$ cat src/rtl/thre_bin_pkg.sv
// Shared types and parameter-derivation helpers for the threshold binarizer.
// Every width here is derived from the top-level parameters, so the sub-module and the top cannot disagree.
package thre_bin_pkg;

   typedef enum logic [1:0] {
      IDLE  = 2'd0,
      FETCH = 2'd1,
      RUN   = 2'd2
   } state_t;

   function automatic int clog2_min1(input int n);
      return (n <= 1) ? 1 : $clog2(n);
   endfunction

   function automatic int thr_per_word(input int data_width, input int thr_width);
      return data_width / thr_width;
   endfunction

   function automatic int word_count(input int channels, input int data_width,
                                     input int thr_width);
      return channels / thr_per_word(data_width, thr_width);
   endfunction

   function automatic int lane_width(input int data_width, input int thr_width);
      return clog2_min1(thr_per_word(data_width, thr_width));
   endfunction

   function automatic int word_idx_width(input int channels, input int data_width,
                                         input int thr_width);
      return clog2_min1(word_count(channels, data_width, thr_width));
   endfunction

endpackage

$ cat src/rtl/threshold_compare.sv
// Selects one signed threshold lane from a packed ROM word, sign-extends it to the accumulator width,
// and produces the activation bit (acc >= threshold).
module threshold_compare
   import thre_bin_pkg::*;
#(
   parameter int DATA_WIDTH = 32,
   parameter int THR_WIDTH  = 16,
   parameter int ACC_WIDTH  = 16,
   parameter int LANE_WIDTH = 1
) (
   input  logic        [DATA_WIDTH-1:0] rom_data,
   input  logic        [LANE_WIDTH-1:0] lane,
   input  logic signed [ACC_WIDTH-1:0]  acc_data,
   output logic                         act_bit
);

   localparam int TPW = thr_per_word(DATA_WIDTH, THR_WIDTH);

   logic signed [THR_WIDTH-1:0] thr;
   logic signed [ACC_WIDTH-1:0] thr_ext;

   // NOTE: every variable assigned in this block gets a default first, so no latch is inferred.
   always_comb begin
      thr = '0;
      for (int l = 0; l < TPW; l++) begin
         if (lane == LANE_WIDTH'(l)) begin
            thr = rom_data[l*THR_WIDTH +: THR_WIDTH];
         end
      end
      // Size cast of a signed operand sign-extends.
      thr_ext = ACC_WIDTH'(thr);
      act_bit = (acc_data >= thr_ext);
   end

endmodule

$ cat src/rtl/threshold_binarizer.sv
// Binarization stage: compares per-channel accumulators with ROM thresholds and packs the sign bits per frame.
// Optional THRE_PREFETCH_EN: fetch the next ROM word in the same cycle the last lane is accepted (no bubbles).
module threshold_binarizer
   import thre_bin_pkg::*;
#(
   parameter int ADDR_WIDTH = 8,
   parameter int DATA_WIDTH = 32,
   parameter int THR_WIDTH  = 16,
   parameter int ACC_WIDTH  = 16,
   parameter int CHANNELS   = 4
) (
   input  logic                         clk,
   input  logic                         rst,
   input  logic                         acc_valid,
   input  logic signed [ACC_WIDTH-1:0]  acc_data,
   output logic                         acc_ready,
   output logic                         rom_en,
   output logic        [ADDR_WIDTH-1:0] rom_addr,
   input  logic        [DATA_WIDTH-1:0] rom_data,
   output logic                         out_valid,
   output logic        [CHANNELS-1:0]   out_data,
   input  logic                         out_ready
);

   localparam int TPW        = thr_per_word(DATA_WIDTH, THR_WIDTH);
   localparam int WORD_COUNT = word_count(CHANNELS, DATA_WIDTH, THR_WIDTH);
   localparam int LW         = lane_width(DATA_WIDTH, THR_WIDTH);
   localparam int WW         = word_idx_width(CHANNELS, DATA_WIDTH, THR_WIDTH);
   localparam int CW         = clog2_min1(CHANNELS);

   state_t                state;
   logic [LW-1:0]         lane;
   logic [WW-1:0]         word_idx;
   logic [WW-1:0]         word_next;
   logic [CHANNELS-1:0]   pack;
   logic [CHANNELS-1:0]   pack_next;
   logic [CW-1:0]         chan;
   logic                  accept;
   logic                  last_lane;
   logic                  last_word;
   logic                  frame_end;
   logic                  act_bit;

   threshold_compare #(
      .DATA_WIDTH (DATA_WIDTH),
      .THR_WIDTH  (THR_WIDTH),
      .ACC_WIDTH  (ACC_WIDTH),
      .LANE_WIDTH (LW)
   ) u_compare (
      .rom_data (rom_data),
      .lane     (lane),
      .acc_data (acc_data),
      .act_bit  (act_bit)
   );

   assign acc_ready = (state == RUN) && (!out_valid || out_ready);
   assign accept    = acc_valid && acc_ready;
   assign last_lane = (lane == LW'(TPW - 1));
   assign last_word = (word_idx == WW'(WORD_COUNT - 1));
   assign frame_end = accept && last_lane && last_word;
   assign word_next = last_word ? '0 : word_idx + 1'b1;
   assign chan      = CW'(int'(word_idx) * TPW + int'(lane));

   always_comb begin
      pack_next       = pack;
      pack_next[chan] = act_bit;
   end

   // ROM request: the FETCH state reads the current word; with prefetch, the last-lane accept reads the next one.
   always_comb begin
      rom_en   = (state == FETCH);
      rom_addr = ADDR_WIDTH'(word_idx);
`ifdef THRE_PREFETCH_EN
      if (state == RUN && accept && last_lane) begin
         rom_en   = 1'b1;
         rom_addr = ADDR_WIDTH'(word_next);
      end
`endif
   end

   // NOTE: sequential state uses non-blocking assignments so every register samples pre-edge values.
   always_ff @(posedge clk) begin
      if (rst) begin
         state     <= IDLE;
         word_idx  <= '0;
         lane      <= '0;
         pack      <= '0;
         out_valid <= 1'b0;
         out_data  <= '0;
      end else begin
         if (out_valid && out_ready) begin
            out_valid <= 1'b0;
         end
         case (state)
            IDLE:  state <= FETCH;
            FETCH: state <= RUN;
            RUN: begin
               if (accept) begin
                  if (last_lane) begin
                     lane     <= '0;
                     word_idx <= word_next;
`ifdef THRE_PREFETCH_EN
                     state    <= RUN;
`else
                     state    <= FETCH;
`endif
                  end else begin
                     lane <= lane + 1'b1;
                  end
                  // A frame-end load wins over the handshake clear above.
                  if (frame_end) begin
                     out_data  <= pack_next;
                     out_valid <= 1'b1;
                     pack      <= '0;
                  end else begin
                     pack <= pack_next;
                  end
               end
            end
            default: state <= IDLE;
         endcase
      end
   end

endmodule

$ cat config.mk
export PLATFORM = ihp-sg13g2
export DESIGN_NAME = threshold_binarizer
export DESIGN_NICKNAME = d
export VERILOG_FILES = /design/src/rtl/thre_bin_pkg.sv /design/src/rtl/threshold_compare.sv /design/src/rtl/threshold_binarizer.sv
export SDC_FILE = /design/constraint.sdc
export NUM_CORES = 1
export LEC_CHECK = 0
export BUFFER_PORTS_ARGS = -buffer_cell sg13g2_buf_1
export CAP_MARGIN = 20
export CORE_MARGIN = 20
export CORE_UTILIZATION = 52
export DETAILED_ROUTE_END_ITERATION = 8
export PLACE_DENSITY = 0.95
export RECOVER_POWER = 100
export SLEW_MARGIN = 20
export SYNTH_ARGS = -nofsm -noshare
export SYNTH_HDL_FRONTEND = slang
export SYNTH_SLANG_ARGS = --single-unit
$ cat constraint.sdc
create_clock -name clk -period 2.5 [get_ports clk]
set_clock_uncertainty 0.1 [all_clocks]
set_input_delay 0.25 -clock clk [delete_from_list [all_inputs] [get_ports clk]]
set_output_delay 0.25 -clock clk [all_outputs]
set_load 0.05 [all_outputs]
==> results_tabular.tex, run 1 <==
\begin{tabular}{lr}
\hline
Metric & Value \\
\hline
\multicolumn{2}{l}{\textbf{Power}} \\
\quad Pwr/cell area & about 180 nW/um2 \\
\quad Overall power & roughly 450 uW \\
\quad Worst supply voltage drop on vdd & 0.00117 V \\
\quad Static leakage & between 90 and 100 nW \\
\multicolumn{2}{l}{\textbf{Logic synthesis}} \\
\quad Total of warnings raised by yosys & 1 \\
\quad Cell variety after synth & 32 \\
\quad Count of mapped cells out of synthesis & between 150 and 200 \\
\quad Count of state elements after synthesis & 12 \\
\quad Sequential fraction of the synthesis area & roughly 28\% \\
\quad Leading register cell type out of synthesis & dfrbpq\_1 \\
\quad Mapped Area & $\sim$2100 um2 \\
\quad Mean Syn Cell Area & about 13 um2 \\
\multicolumn{2}{l}{\textbf{Outcome}} \\
\quad Status & finished, final reports clean \\
\multicolumn{2}{l}{\textbf{CTS}} \\
\quad TritonCTS clock tree & done \\
\quad Max Buffers Root-to-Sink & 2 \\
\quad Htree depth & 1 \\
\quad Clock latency of the later-clocked register in the worst-skew pair & roughly 170 ps \\
\quad CTS Buf Count & 3 \\
\quad Root Driver & buf\_2 \\
\quad Clock edge transition at the registers on the reported setup and hold paths & 70 ps \\
\quad Number of buffers inserted for hold repair after clock tree synthesis & 0 \\
\quad Clock net sink count & 12 \\
\quad CTS resizes & 0 \\
\quad Postcts setup bufs & 0 \\
\multicolumn{2}{l}{\textbf{Final layout}} \\
\quad Most common library cell in the layout ignoring fill and taps & buf\_1 \\
\quad Most used cells in the layout excluding fill and tap cells & buf\_1 (63), nor2\_1 (19) \\
\quad Share of cells above drive strength 1 & between 2 and 3\% \\
\quad Area growth from synthesis to layout & 19.5\% \\
\quad Antenna cell count & 0 \\
\quad Number of nets at the end of the flow & approximately 280 \\
\quad Final std cells w/o fill & approximately 230 \\
\multicolumn{2}{l}{\textbf{Placement}} \\
\quad DP Wirelength & about 4200 um \\
\quad Number of buffer cells added on primary ports & a little under 60 \\
\quad Post-placement cell count & around 230 \\
\quad Final estimated routing congestion in global placement & between 0.5 and 0.6 \\
\multicolumn{2}{l}{\textbf{Setup path}} \\
\quad Worst setup path category & flip-flop to flip-flop \\
\quad Critical Path, Cell by Cell & buf\_1, mux2\_2, a22oi\_1, nand4\_1, a21o\_1, a221oi\_1, a21oi\_1, o21ai\_1 \\
\quad Worst Path Max Fanout & 8 \\
\quad Worst setup startpoint & lane \\
\quad Worst stage delay on the critical path & 270 ps \\
\quad Launch instance of the worst register-to-register path & lane \\
\quad CP Buf/Inv Count & 1 \\
\quad Crit path DAT & about 1600 ps \\
\quad Endpoint type of the worst setup path & flip-flop \\
\quad Required time of the critical path & 2430 ps \\
\quad Slowest library cell on the worst path & dfrbpq\_1 \\
\quad Top delay family on crit path & compound AO/OA/AOI/OAI gates \\
\quad Type of origin of the critical path & flip-flop \\
\multicolumn{2}{l}{\textbf{Detailed routing}} \\
\quad Routed wl Metal3 & around 2300 um \\
\quad ANT nets after route & 0 \\
\quad Drt via density & between 5 and 6 \\
\quad Count of routing violations after the opening detailed-route iteration & 60 \\
\quad Routed via count & approximately 1.1k \\
\quad DRC violations left & 0 \\
\quad Total Routed Length & 4650 um \\
\quad Post-detailed-route wirelength per cell & between 20 and 25 um \\
\quad Metal2 Routed Length & 2230 um \\
\quad Metal4 WL & between 80 and 90 um \\
\quad First-pass DRT Iterations & 4 \\
\multicolumn{2}{l}{\textbf{Worst hold path}} \\
\quad Kind of path behind the tightest hold check & flip-flop to flip-flop \\
\quad Min-delay src & state[1] \\
\multicolumn{2}{l}{\textbf{Timing}} \\
\quad Post-Route Setup TNS & 0 ps \\
\quad Unrepaired setup endpoints after global routing & no \\
\quad Number of setup violations in the final report & 0 \\
\quad Transition time at the pin with the least slew margin & 221 ps \\
\quad Achievable clock frequency & $\sim$590 MHz \\
\quad Max-slew violation count & 0 \\
\quad Pins over their fanout limit & 0 \\
\quad Worst slew margin relative to its limit & about nine tenths \\
\quad Final Hold Fails & 0 \\
\quad Minimum clock period after layout & 1680 ps \\
\quad Tcrit/Tclk final & 67.3\% \\
\multicolumn{2}{l}{\textbf{Die}} \\
\quad Placeable Area & approximately 3800 um2 \\
\quad Die area & 10,800 um2 \\
\quad Starting density of the core & a little under three fifths \\
\quad FP Rows & 16 \\
\quad Die width & around 100 um \\
\quad Tap cell count & 0 \\
\quad I/O pin total & between 60 and 70 \\
\quad Vertical die dimension & just over 100 um \\
\multicolumn{2}{l}{\textbf{Global routing}} \\
\quad Global-route wire length before repair & around 7600 um \\
\quad Leftover overflow at the end of global routing & 0 \\
\quad Antenna violations before repair & 0 \\
\quad All-Layer GR Usage & $\sim$6.4\% \\
\quad Metal4 Resource Use GR & 0.137\% \\
\quad Metal3 demand-to-capacity share in global routing & 10.7\% \\
\quad Most used routing layer in global routing & Metal2 \\
\quad Metal2 capacity usage during global routing & about 15\% \\
\quad Vias in the first global route & about 1.2k \\
\quad Maximum number of pins on one net before global-route repair & 9 \\
\multicolumn{2}{l}{\textbf{Job}} \\
\quad Max-cap violations & 0 \\
\hline
\end{tabular}
[power breakdown]
part / total, mW / internal, mW / switching [mW]
clock network: 0.0616 / 0.0240 / 0.0375
logic: 0.120 / 0.0517 / 0.0681
registers: 0.267 / 0.264 / 0.00306
[synthesized netlist by cell type (5+ instances only)]
| cell type | instances | area, um2 |
|---|---|---|
| xnor2_1 | 7 | 102 |
| inv_1 | 12 | 65.3 |
| buf_1 | 9 | 65.3 |
| a22oi_1 | 5 | 54.2 |
| o21ai_1 | 8 | 72.6 |
| mux2_1 | 11 | 200 |
| nor2b_1 | 10 | 90.7 |
| nand2_1 | 12 | 87.1 |
| a21oi_1 | 10 | 90.7 |
| nand3_1 | 9 | 81.6 |
| dfrbpq_1 | 12 | 588 |
| nor2_1 | 19 | 138 |
[routing by layer]
layer / part of all wire (%) / vias up
Metal5: 0 / -
Metal2: 48 / 471
Metal1: - / 657
Metal3: 50 / 20
Metal4: 1.8 / 0
[cells by family after synthesis]
family,Yosys count,synth area share (%)
flops,12,27.8
other cells,2,0.686
simple gates,69,28.7
buf+inv,26,12.0
xor+xnor,9,6.17
mux,12,10.4
compound gates,29,14.3
[registers in the layout, summed over array words and instances, names as in the netlist]
register,cells
lane,1
out_valid,1
state,2
last_word,1
out_data,4
pack,3
[final timing paths]
check	end	slack, ps	depth (start not counted)
min	state[0]	200	1
max	pack[0]	820	8
min reg2reg	state[0]	200	1
max reg2reg	pack[0]	820	8
[per-stage QoR]
stage                     hold WS (ps)  setup slack [ps]  util [%]  area, um2
after floorplan                    160               835         -       2240
after global placement             178               934      65.5       2510
after detailed placement           181               868      65.5       2510
after CTS                          195               827      66.2       2540
after global routing               224               654      66.1       2530
final                              201               817      66.1       2530
[final cells by class]
type	instances	area [um2]
Sequential cell	12	588
Timing Repair Buffer	63	457
Multi-Input combinational cell	119	1260
Clock buffer	3	27.2
Fill cell	205	1300
Inverter	12	65.3
Tie cell	19	138
(Power assumes the default switching activity.)
==> run 2, diff against run 1 <==
--- a/config.mk
+++ b/config.mk
@@ -5,12 +5,13 @@
 export SDC_FILE = /design/constraint.sdc
 export NUM_CORES = 1
 export LEC_CHECK = 0
+export ABC_AREA = 1
 export BUFFER_PORTS_ARGS = -buffer_cell sg13g2_buf_1
 export CAP_MARGIN = 20
 export CORE_MARGIN = 20
-export CORE_UTILIZATION = 52
+export CORE_UTILIZATION = 43
 export DETAILED_ROUTE_END_ITERATION = 8
-export PLACE_DENSITY = 0.95
+export PLACE_DENSITY = 0.87
 export RECOVER_POWER = 100
 export SLEW_MARGIN = 20
 export SYNTH_ARGS = -nofsm -noshare
==> constraint.sdc (replaced) <==
create_clock -name clk -period 1.52 [get_ports clk]
set_clock_uncertainty 0.1 [all_clocks]
set_input_delay 0.152 -clock clk [delete_from_list [all_inputs] [get_ports clk]]
set_output_delay 0.152 -clock clk [all_outputs]
set_load 0.05 [all_outputs]
==> run 2 against run 1 <==
  * Sequential share of layout area decreased by 1.9 points
  * Setup slack got worse by 790 ps
  * Combinational power increased by 82%
==> results_tabular.tex, run 2 <==
\begin{tabular}{lr}
\hline
Metric & Value \\
\hline
\multicolumn{2}{l}{\textbf{Die}} \\
\quad Die area & 12,100 um2 (+12\%) \\
\quad I/O pin total & 67 (unchanged) \\
\quad FP Rows & 17 (+1) \\
\quad Die width & 110 um (+5.8\%) \\
\quad Tap cell count & 0 (unchanged) \\
\quad Starting density of the core & 46.9\% (-8.3 points) \\
\quad Vertical die dimension & 110 um (+5.8\%) \\
\quad Placeable Area & 4470 um2 (+17\%) \\
\multicolumn{2}{l}{\textbf{Timing}} \\
\quad Unrepaired setup endpoints after global routing & yes \\
\quad Max-slew violation count & 0 (unchanged) \\
\quad Fin Hold WS & 95.2 ps (-106 ps) \\
\quad Pins over their fanout limit & 0 (unchanged) \\
\quad Worst slew margin relative to its limit & 90.7\% (-0.54 points) \\
\quad Achievable clock frequency & 671 MHz (+13\%) \\
\quad Final Hold Fails & 0 (unchanged) \\
\quad Post-Route Setup TNS & 0 ps (unchanged) \\
\quad Tcrit/Tclk final & 98.0\% (+31 points) \\
\quad Transition time at the pin with the least slew margin & 234 ps (+13.4 ps) \\
\quad Post-route setup slack & 30.1 ps (-786 ps) \\
\quad Minimum clock period after layout & 1490 ps (-194 ps) \\
\quad Number of setup violations in the final report & 0 (unchanged) \\
\multicolumn{2}{l}{\textbf{Placement}} \\
\quad Number of buffer cells added on primary ports & 59 (unchanged) \\
\quad Minimum setup slack after placement & 37.8 ps (-831 ps) \\
\quad DP Wirelength & 4410 um (+4.6\%) \\
\quad Final estimated routing congestion in global placement & 0.566 (-5.0\%) \\
\multicolumn{2}{l}{\textbf{Power}} \\
\quad Net switching power figure & 195 uW (+79\%) \\
\quad Sequential Power Share & 55.7\% (-3.8 points) \\
\quad Pwr/cell area & 287 nW/um2 (+62\%) \\
\quad Switching Fraction & 24.5\% (+0.27 points) \\
\quad Proportion of power drawn by the clock network & 16.9\% (+3.2 points) \\
\quad Combinational group share of total power & 27.5\% (+0.8 points) \\
\quad Static leakage & 117 nW (+26\%) \\
\quad Cell Int Power & 599 uW (+76\%) \\
\quad Overall power & 794 uW (+77\%) \\
\quad Worst supply voltage drop on vdd & 0.00624 V (+440\%) \\
\multicolumn{2}{l}{\textbf{Logic synthesis}} \\
\quad Count of state elements after synthesis & 12 (unchanged) \\
\quad Count of mapped cells out of synthesis & 192 (+21\%) \\
\quad Mean Syn Cell Area & 10.9 um2 (-18\%) \\
\quad Total of warnings raised by yosys & 1 (unchanged) \\
\quad Leading register cell type out of synthesis & dfrbpq\_1 \\
\quad Area contributors post-synth & dfrbpq\_1 (28\%), nand2\_1 (20\%), nor2\_1 (6.6\%) \\
\quad Cell variety after synth & 25 (-22\%) \\
\quad Cell taking the most area after synthesis & dfrbpq\_1 \\
\quad Yosys top cell area share & 28.0\% (+0.24 points) \\
\quad Mapped Area & 2100 um2 (-0.86\%) \\
\quad Sequential fraction of the synthesis area & 28.0\% (+0.24 points) \\
\quad Most frequent cells after synthesis & nand2\_1 (57), nor2\_1 (19), inv\_1 (17) \\
\quad Leading cell type by number of instances after synthesis & nand2\_1 \\
\multicolumn{2}{l}{\textbf{CTS}} \\
\quad Clock latency of the later-clocked register in the worst-skew pair & 170 ps (about the same) \\
\quad Clock net sink count & 12 (unchanged) \\
\quad Max Buffers Root-to-Sink & 2 (unchanged) \\
\quad CTS Buf Count & 3 (unchanged) \\
\quad Htree depth & 1 (unchanged) \\
\quad Clock edge transition at the registers on the reported setup and hold paths & 40 ps (-30 ps) \\
\quad Number of buffers inserted for hold repair after clock tree synthesis & 0 (unchanged) \\
\quad Root Driver & buf\_4 \\
\quad TritonCTS clock tree & done \\
\multicolumn{2}{l}{\textbf{Final layout}} \\
\quad Area growth from synthesis to layout & 31.9\% \\
\quad Number of nets at the end of the flow & 325 (+15\%) \\
\quad Most flop-heavy register & out\_data \\
\quad Share of cells above drive strength 1 & 14.0\% (+11 points) \\
\quad Most used cells in the layout excluding fill and tap cells & buf\_1 (64), nand2\_1 (48), nor2\_1 (18) \\
\quad Number of filler cells placed in the layout & 264 (+29\%) \\
\quad Utilization of the core after routing & 61.9\% (-4.1 points) \\
\quad Most common library cell in the layout ignoring fill and taps & buf\_1 \\
\quad Antenna cell count & 0 (unchanged) \\
\quad Largest register FFs & 4 (unchanged) \\
\quad Top Registers & out\_data (4), pack (3), state (2) \\
\multicolumn{2}{l}{\textbf{Detailed routing}} \\
\quad DRC violations left & 0 (unchanged) \\
\quad Count of routing violations after the opening detailed-route iteration & 57 (-5.0\%) \\
\quad Routed via count & 1,282 (+12\%) \\
\quad First-pass DRT Iterations & 4 (unchanged) \\
\quad ANT nets after route & 0 (unchanged) \\
\quad Total Routed Length & 5100 um (+9.7\%) \\
\quad Post-detailed-route wirelength per cell & 18.8 um (-7.7\%) \\
\quad Drt via density & 4.73 (-6.0\%) \\
\multicolumn{2}{l}{\textbf{Global routing}} \\
\quad Maximum number of pins on one net before global-route repair & 9 (unchanged) \\
\quad All-Layer GR Usage & 6.00\% (-0.37 points) \\
\quad Vias in the first global route & 1,333 (+7.9\%) \\
\quad Leftover overflow at the end of global routing & 0 (unchanged) \\
\quad Metal2 capacity usage during global routing & 15.4\% (+0.19 points) \\
\quad Metal3 demand-to-capacity share in global routing & 9.34\% (-1.3 points) \\
\quad Metal4 Resource Use GR & 0\% (-0.14 points) \\
\quad Antenna violations before repair & 0 (unchanged) \\
\quad Most used routing layer in global routing & Metal2 \\
\quad Global-route wire length before repair & 8250 um (+8.5\%) \\
\multicolumn{2}{l}{\textbf{Setup path}} \\
\quad Critical Path, Cell by Cell & buf\_8, o21ai\_1, buf\_1, nor2\_1, nor2b\_1, nand2b\_1, nor2\_1, nor2\_2, nor2b\_2, nand2\_2, nand2\_2, nand2\_2, nand3\_1, a21oi\_1 \\
\quad Required time of the critical path & 1460 ps (-970 ps) \\
\quad Type of origin of the critical path & flip-flop \\
\quad Most frequent cell on the critical path & nand2\_2 \\
\quad Worst Path Max Fanout & 7 (-1) \\
\quad Endpoint type of the worst setup path & flip-flop \\
\quad Crit path DAT & 1430 ps (-190 ps) \\
\quad Slowest library cell on the worst path & dfrbpq\_2 \\
\quad Worst setup path category & flip-flop to flip-flop \\
\quad Worst stage delay on the critical path & 210 ps (-60 ps) \\
\multicolumn{2}{l}{\textbf{Job}} \\
\quad Max-cap violations & 0 (unchanged) \\
\multicolumn{2}{l}{\textbf{Outcome}} \\
\quad Status & finished, final reports clean \\
\multicolumn{2}{l}{\textbf{Worst hold path}} \\
\quad Kind of path behind the tightest hold check & input pin to flip-flop \\
\hline
\end{tabular}
[run 2: changes by cell type after synthesis, moves of 3 or more]
| cell | delta |
|---|---|
| nor3_1 | +3 |
| inv_1 | +5 |
| xnor2_1 | -6 |
| mux2_1 | -10 |
| nand2_1 | +45 |
| a22oi_1 | -3 |
| nand2b_1 | +5 |
| nor2b_1 | -3 |
| a221oi_1 | -3 |
| o21ai_1 | +4 |
| nand2_2 | +7 |
| buf_8 | +3 |
[run 2: cell families (layout without fill, tap and decap cells)]
family                    Yosys count  after routing  share of synthesized area (%)
and+or+nand+nor                   120            120                           46.6
muxes                               1              1                          0.864
AOI/OAI and AO/OA                  27             27                           12.1
buffers and inverters              29             91                           11.1
xor gates and xnor gates            1              1                          0.691
other                               2             19                          0.691
DFF                                12             12                           28.0
[run 2: critical path, delay by kind of cell, from the launching register on]
| kind | cells | cell delay (ps) |
|---|---|---|
| AND/OR/NAND/NOR | 10 | 630 |
| AO/OA/AOI/OAI | 2 | 230 |
| flip-flops | 1 | 210 |
| buffers and inverters | 2 | 200 |
[run 2: cell type report]
type                       count  area, um2  area share [%]
sequential                    12        590            21.3
clock buffer                   3       43.5            1.57
timing repair buffer          70        562            20.3
tie                           19        138            4.98
inverter                      18        103            3.74
multi-input combinational    149       1330            48.1
[run 2: worst paths after layout]
path                                   from          end  slack, ps  cells after the start
worst max-delay path                   lane      pack[1]         30                     14
worst min-delay path              out_ready    out_valid        100                      4
worst max register to register         lane      pack[1]         30                     14
worst min register to register  out_data[3]  out_data[3]        200                      2
[run 2: repair_timing]
| item | CTS | global route |
|---|---|---|
| endpoints found under the setup margin | 0 | 7 |
| resized for setup | 0 | 22 |
| setup buffers | 0 | 4 |
[run 2: through the flow]
stage,area [um2],instances
finish,2770,271
global route,2770,271
CTS,2640,267
detailed placement,2600,264
global placement,2600,264
floorplan,2230,209
[run 2: routing by layer]
metal | part of all wire [%] | wire length (um) | up-vias
Metal1 | - | - | 748
Metal5 | 0 | 0 | -
Metal2 | 56 | 2840 | 522
Metal4 | 0.92 | 47 | 0
Metal3 | 43 | 2210 | 12
[run 2: power groups by stage]
stage	Combinational (mW)	Sequential, mW	Clock [mW]
after CTS	0.199	0.441	0.138
final	0.218	0.442	0.134
after global placement	0.194	0.447	0
after floorplan	0.149	0.446	0
after global routing	0.246	0.442	0.154
after detailed placement	0.198	0.447	0
==> run 3, diff against run 2 <==
--- a/config.mk
+++ b/config.mk
@@ -5,7 +5,6 @@
 export SDC_FILE = /design/constraint.sdc
 export NUM_CORES = 1
 export LEC_CHECK = 0
-export ABC_AREA = 1
 export BUFFER_PORTS_ARGS = -buffer_cell sg13g2_buf_1
 export CAP_MARGIN = 20
 export CORE_MARGIN = 20
==> run 3 against run 2 <==
  * Sequential share of layout area increased by 1.5 points
  * Count of clock-buffer cells in the layout stayed put
  * Global-route usage is 0.64 points lower
  * Non-clock buffer count shrank 5
  * Register-to-register slack improved by 70 ps
  * Die area is 0.55% higher
  * Combinational power fell by 6%
  * Critical path depth down 6
  * Wire length fell by 6.7%
  * Core utilization is 4.1 points lower
  * Final cell count is 15% lower
  * Largest cell class unchanged
  * First-iteration DRC count down 30%
  * Largest power group unchanged
==> results_tabular.tex, run 3 (synthesized netlist as in run 1, its figures left out) <==
\begin{tabular}{lr}
\hline
Metric & Value \\
\hline
\multicolumn{2}{l}{\textbf{Die}} \\
\quad Starting density of the core & 47.3\% (+0.41 points) \\
\quad Vertical die dimension & 110 um (+0.27\%) \\
\quad Tap cell count & 0 (unchanged) \\
\quad Placeable Area & 4470 um2 (unchanged) \\
\quad I/O pin total & 67 (unchanged) \\
\quad Die width & 110 um (+0.27\%) \\
\quad FP Rows & 17 (unchanged) \\
\quad Die area & 12,100 um2 (+0.55\%) \\
\multicolumn{2}{l}{\textbf{Final layout}} \\
\quad Area growth from synthesis to layout & 22.2\% \\
\quad Share of cells above drive strength 1 & 4.35\% (-9.7 points) \\
\quad Most flop-heavy register & out\_data \\
\quad Utilization of the core after routing & 57.8\% (-4.1 points) \\
\quad Most common library cell in the layout ignoring fill and taps & buf\_1 \\
\quad Antenna cell count & 0 (unchanged) \\
\quad Top Registers & out\_data (4), pack (3), state (2) \\
\quad Number of nets at the end of the flow & 284 (-13\%) \\
\quad Largest register FFs & 4 (unchanged) \\
\quad Number of filler cells placed in the layout & 268 (+1.5\%) \\
\quad Most used cells in the layout excluding fill and tap cells & buf\_1 (63), nor2\_1 (19), nand2\_1 (12), inv\_1 (12), tiehi (12) \\
\multicolumn{2}{l}{\textbf{Detailed routing}} \\
\quad Total Routed Length & 4760 um (-6.7\%) \\
\quad Drt via density & 4.98 (+5.2\%) \\
\quad Metal2 Routed Length & 2740 um (-3.7\%) \\
\quad Count of routing violations after the opening detailed-route iteration & 40 (-30\%) \\
\quad Metal4 WL & 36 um (-23\%) \\
\quad Post-detailed-route wirelength per cell & 20.7 um (+10\%) \\
\quad ANT nets after route & 0 (unchanged) \\
\quad DRC violations left & 0 (unchanged) \\
\quad Routed wl Metal3 & 1990 um (-10\%) \\
\quad Routed via count & 1,145 (-11\%) \\
\quad First-pass DRT Iterations & 4 (unchanged) \\
\multicolumn{2}{l}{\textbf{Setup path}} \\
\quad Worst stage delay on the critical path & 210 ps (about the same) \\
\quad Slowest library cell on the worst path & dfrbpq\_2 \\
\quad Slack of the worst reg-to-reg path & 100 ps (+70 ps) \\
\quad Endpoint type of the worst setup path & flip-flop \\
\quad Worst setup path category & flip-flop to flip-flop \\
\quad Worst Reg2Reg Path Length in Cells & 8 (-6) \\
\quad Type of origin of the critical path & flip-flop \\
\quad Launch instance of the worst register-to-register path & lane \\
\quad Critical Path, Cell by Cell & buf\_8, mux2\_1, xnor2\_1, nand4\_1, a21o\_1, a221oi\_1, a21oi\_2, o21ai\_1 \\
\quad Crit path DAT & 1360 ps (-70 ps) \\
\quad Worst Path Max Fanout & 8 (+1) \\
\quad Required time of the critical path & 1460 ps (about the same) \\
\quad FF-to-FF End & pack[1] \\
\multicolumn{2}{l}{\textbf{Global routing}} \\
\quad Maximum number of pins on one net before global-route repair & 9 (unchanged) \\
\quad Antenna violations before repair & 0 (unchanged) \\
\quad Leftover overflow at the end of global routing & 0 (unchanged) \\
\quad All-Layer GR Usage & 5.36\% (-0.64 points) \\
\quad Vias in the first global route & 1,150 (-14\%) \\
\quad Global-route wire length before repair & 7210 um (-13\%) \\
\multicolumn{2}{l}{\textbf{Timing}} \\
\quad Unrepaired setup endpoints after global routing & no \\
\quad Max-slew violation count & 0 (unchanged) \\
\quad Pins over their fanout limit & 0 (unchanged) \\
\quad Tcrit/Tclk final & 93.4\% (-4.6 points) \\
\quad Worst slew margin relative to its limit & 91.1\% (+0.42 points) \\
\quad Post-Route Setup TNS & 0 ps (unchanged) \\
\quad Final Hold Fails & 0 (unchanged) \\
\quad Transition time at the pin with the least slew margin & 224 ps (-10.7 ps) \\
\quad Minimum clock period after layout & 1420 ps (-70.4 ps) \\
\quad Number of setup violations in the final report & 0 (unchanged) \\
\quad Achievable clock frequency & 705 MHz (+5.0\%) \\
\multicolumn{2}{l}{\textbf{CTS}} \\
\quad Root Driver & buf\_4 \\
\quad Number of buffers inserted for hold repair after clock tree synthesis & 0 (unchanged) \\
\quad Max Buffers Root-to-Sink & 2 (unchanged) \\
\quad Clock edge transition at the registers on the reported setup and hold paths & 50 ps (about the same) \\
\quad Clock net sink count & 12 (unchanged) \\
\quad Postcts setup bufs & 0 (unchanged) \\
\quad TritonCTS clock tree & done \\
\quad Htree depth & 1 (unchanged) \\
\quad CTS Buf Count & 3 (unchanged) \\
\quad Clock latency of the later-clocked register in the worst-skew pair & 170 ps (about the same) \\
\multicolumn{2}{l}{\textbf{Power}} \\
\quad Overall power & 786 uW (-1.0\%) \\
\quad Pwr/cell area & 304 nW/um2 (+5.9\%) \\
\quad Static leakage & 126 nW (+7.3\%) \\
\quad Worst supply voltage drop on vdd & 0.00198 V (-68\%) \\
\multicolumn{2}{l}{\textbf{Job}} \\
\quad Max-cap violations & 0 (unchanged) \\
\multicolumn{2}{l}{\textbf{Worst hold path}} \\
\quad Min-delay src & rst \\
\quad Endpoint with the worst hold slack & out\_data[2] \\
\quad Hold Path Depth & 2 (-2) \\
\quad Kind of path behind the tightest hold check & input pin to flip-flop \\
\multicolumn{2}{l}{\textbf{Outcome}} \\
\quad Status & finished, final reports clean \\
\multicolumn{2}{l}{\textbf{Placement}} \\
\quad Number of buffer cells added on primary ports & 59 (unchanged) \\
\quad Final estimated routing congestion in global placement & 0.582 (+2.9\%) \\
\quad DP Wirelength & 4230 um (-3.9\%) \\
\hline
\end{tabular}
## run 3: worst max-delay path by stage
stage / startpoint / endpoint / slack (ps) / cells past startpoint
finish: lane / pack[1] / 100 / 8
global route: lane / pack[1] / 20 / 9
CTS: lane / pack[1] / 80 / 7
detailed placement: lane / pack[1] / 100 / 7
global placement: lane / out_data[3] / 100 / 8
floorplan: out_valid / out_data[3] / 30 / 9
## run 3: what timing repair did
item                                   in CTS  in global routing
gates resized for setup                     0                  2
endpoints found under the hold margin       0                  0
setup endpoints to repair                   0                  4
## run 3: cell type report
type                       count  area [um2]  share of cell area [%]
sequential                    12         590                    22.8
inverter                      12        65.3                    2.52
timing repair buffer          65         490                    18.9
clock buffer                   3        43.5                    1.68
tie                           19         138                    5.33
multi-input combinational    119        1260                    48.7
## run 3: critical path: cells and delay by family, from the launching register on
family / cells / cell delay, ps
AOI/OAI and AO/OA: 4 / 470
DFF: 1 / 210
muxes: 1 / 170
and+or+nand+nor: 1 / 130
xor gates and xnor gates: 1 / 120
buffers and inverters: 1 / 90
## run 3: metrics by stage
stage / setup WS [ps] / std cells / instance area, um2 / hold WS (ps)
finish: 101 / 230 / 2590 / 54.2
global route: 21.0 / 230 / 2590 / 52.7
CTS: 76.8 / 230 / 2590 / 55.9
detailed placement: 95.4 / 227 / 2540 / 182
global placement: 97.1 / 227 / 2540 / 178
floorplan: 31.9 / 176 / 2240 / 160
## run 3: metal layers
layer,GRT usage (%),vias up,share of wire (%)
Metal1,-,663,-
Metal3,7.88,13,42
Metal2,14.4,469,57
Metal4,0,0,0.76
Metal5,0,-,0
## run 3: where the power goes
group	internal (mW)	total (mW)	switching, mW
combinational	0.0897	0.205	0.115
clock	0.0727	0.140	0.0671
sequential	0.437	0.441	0.00394
total	0.600	0.786	0.186
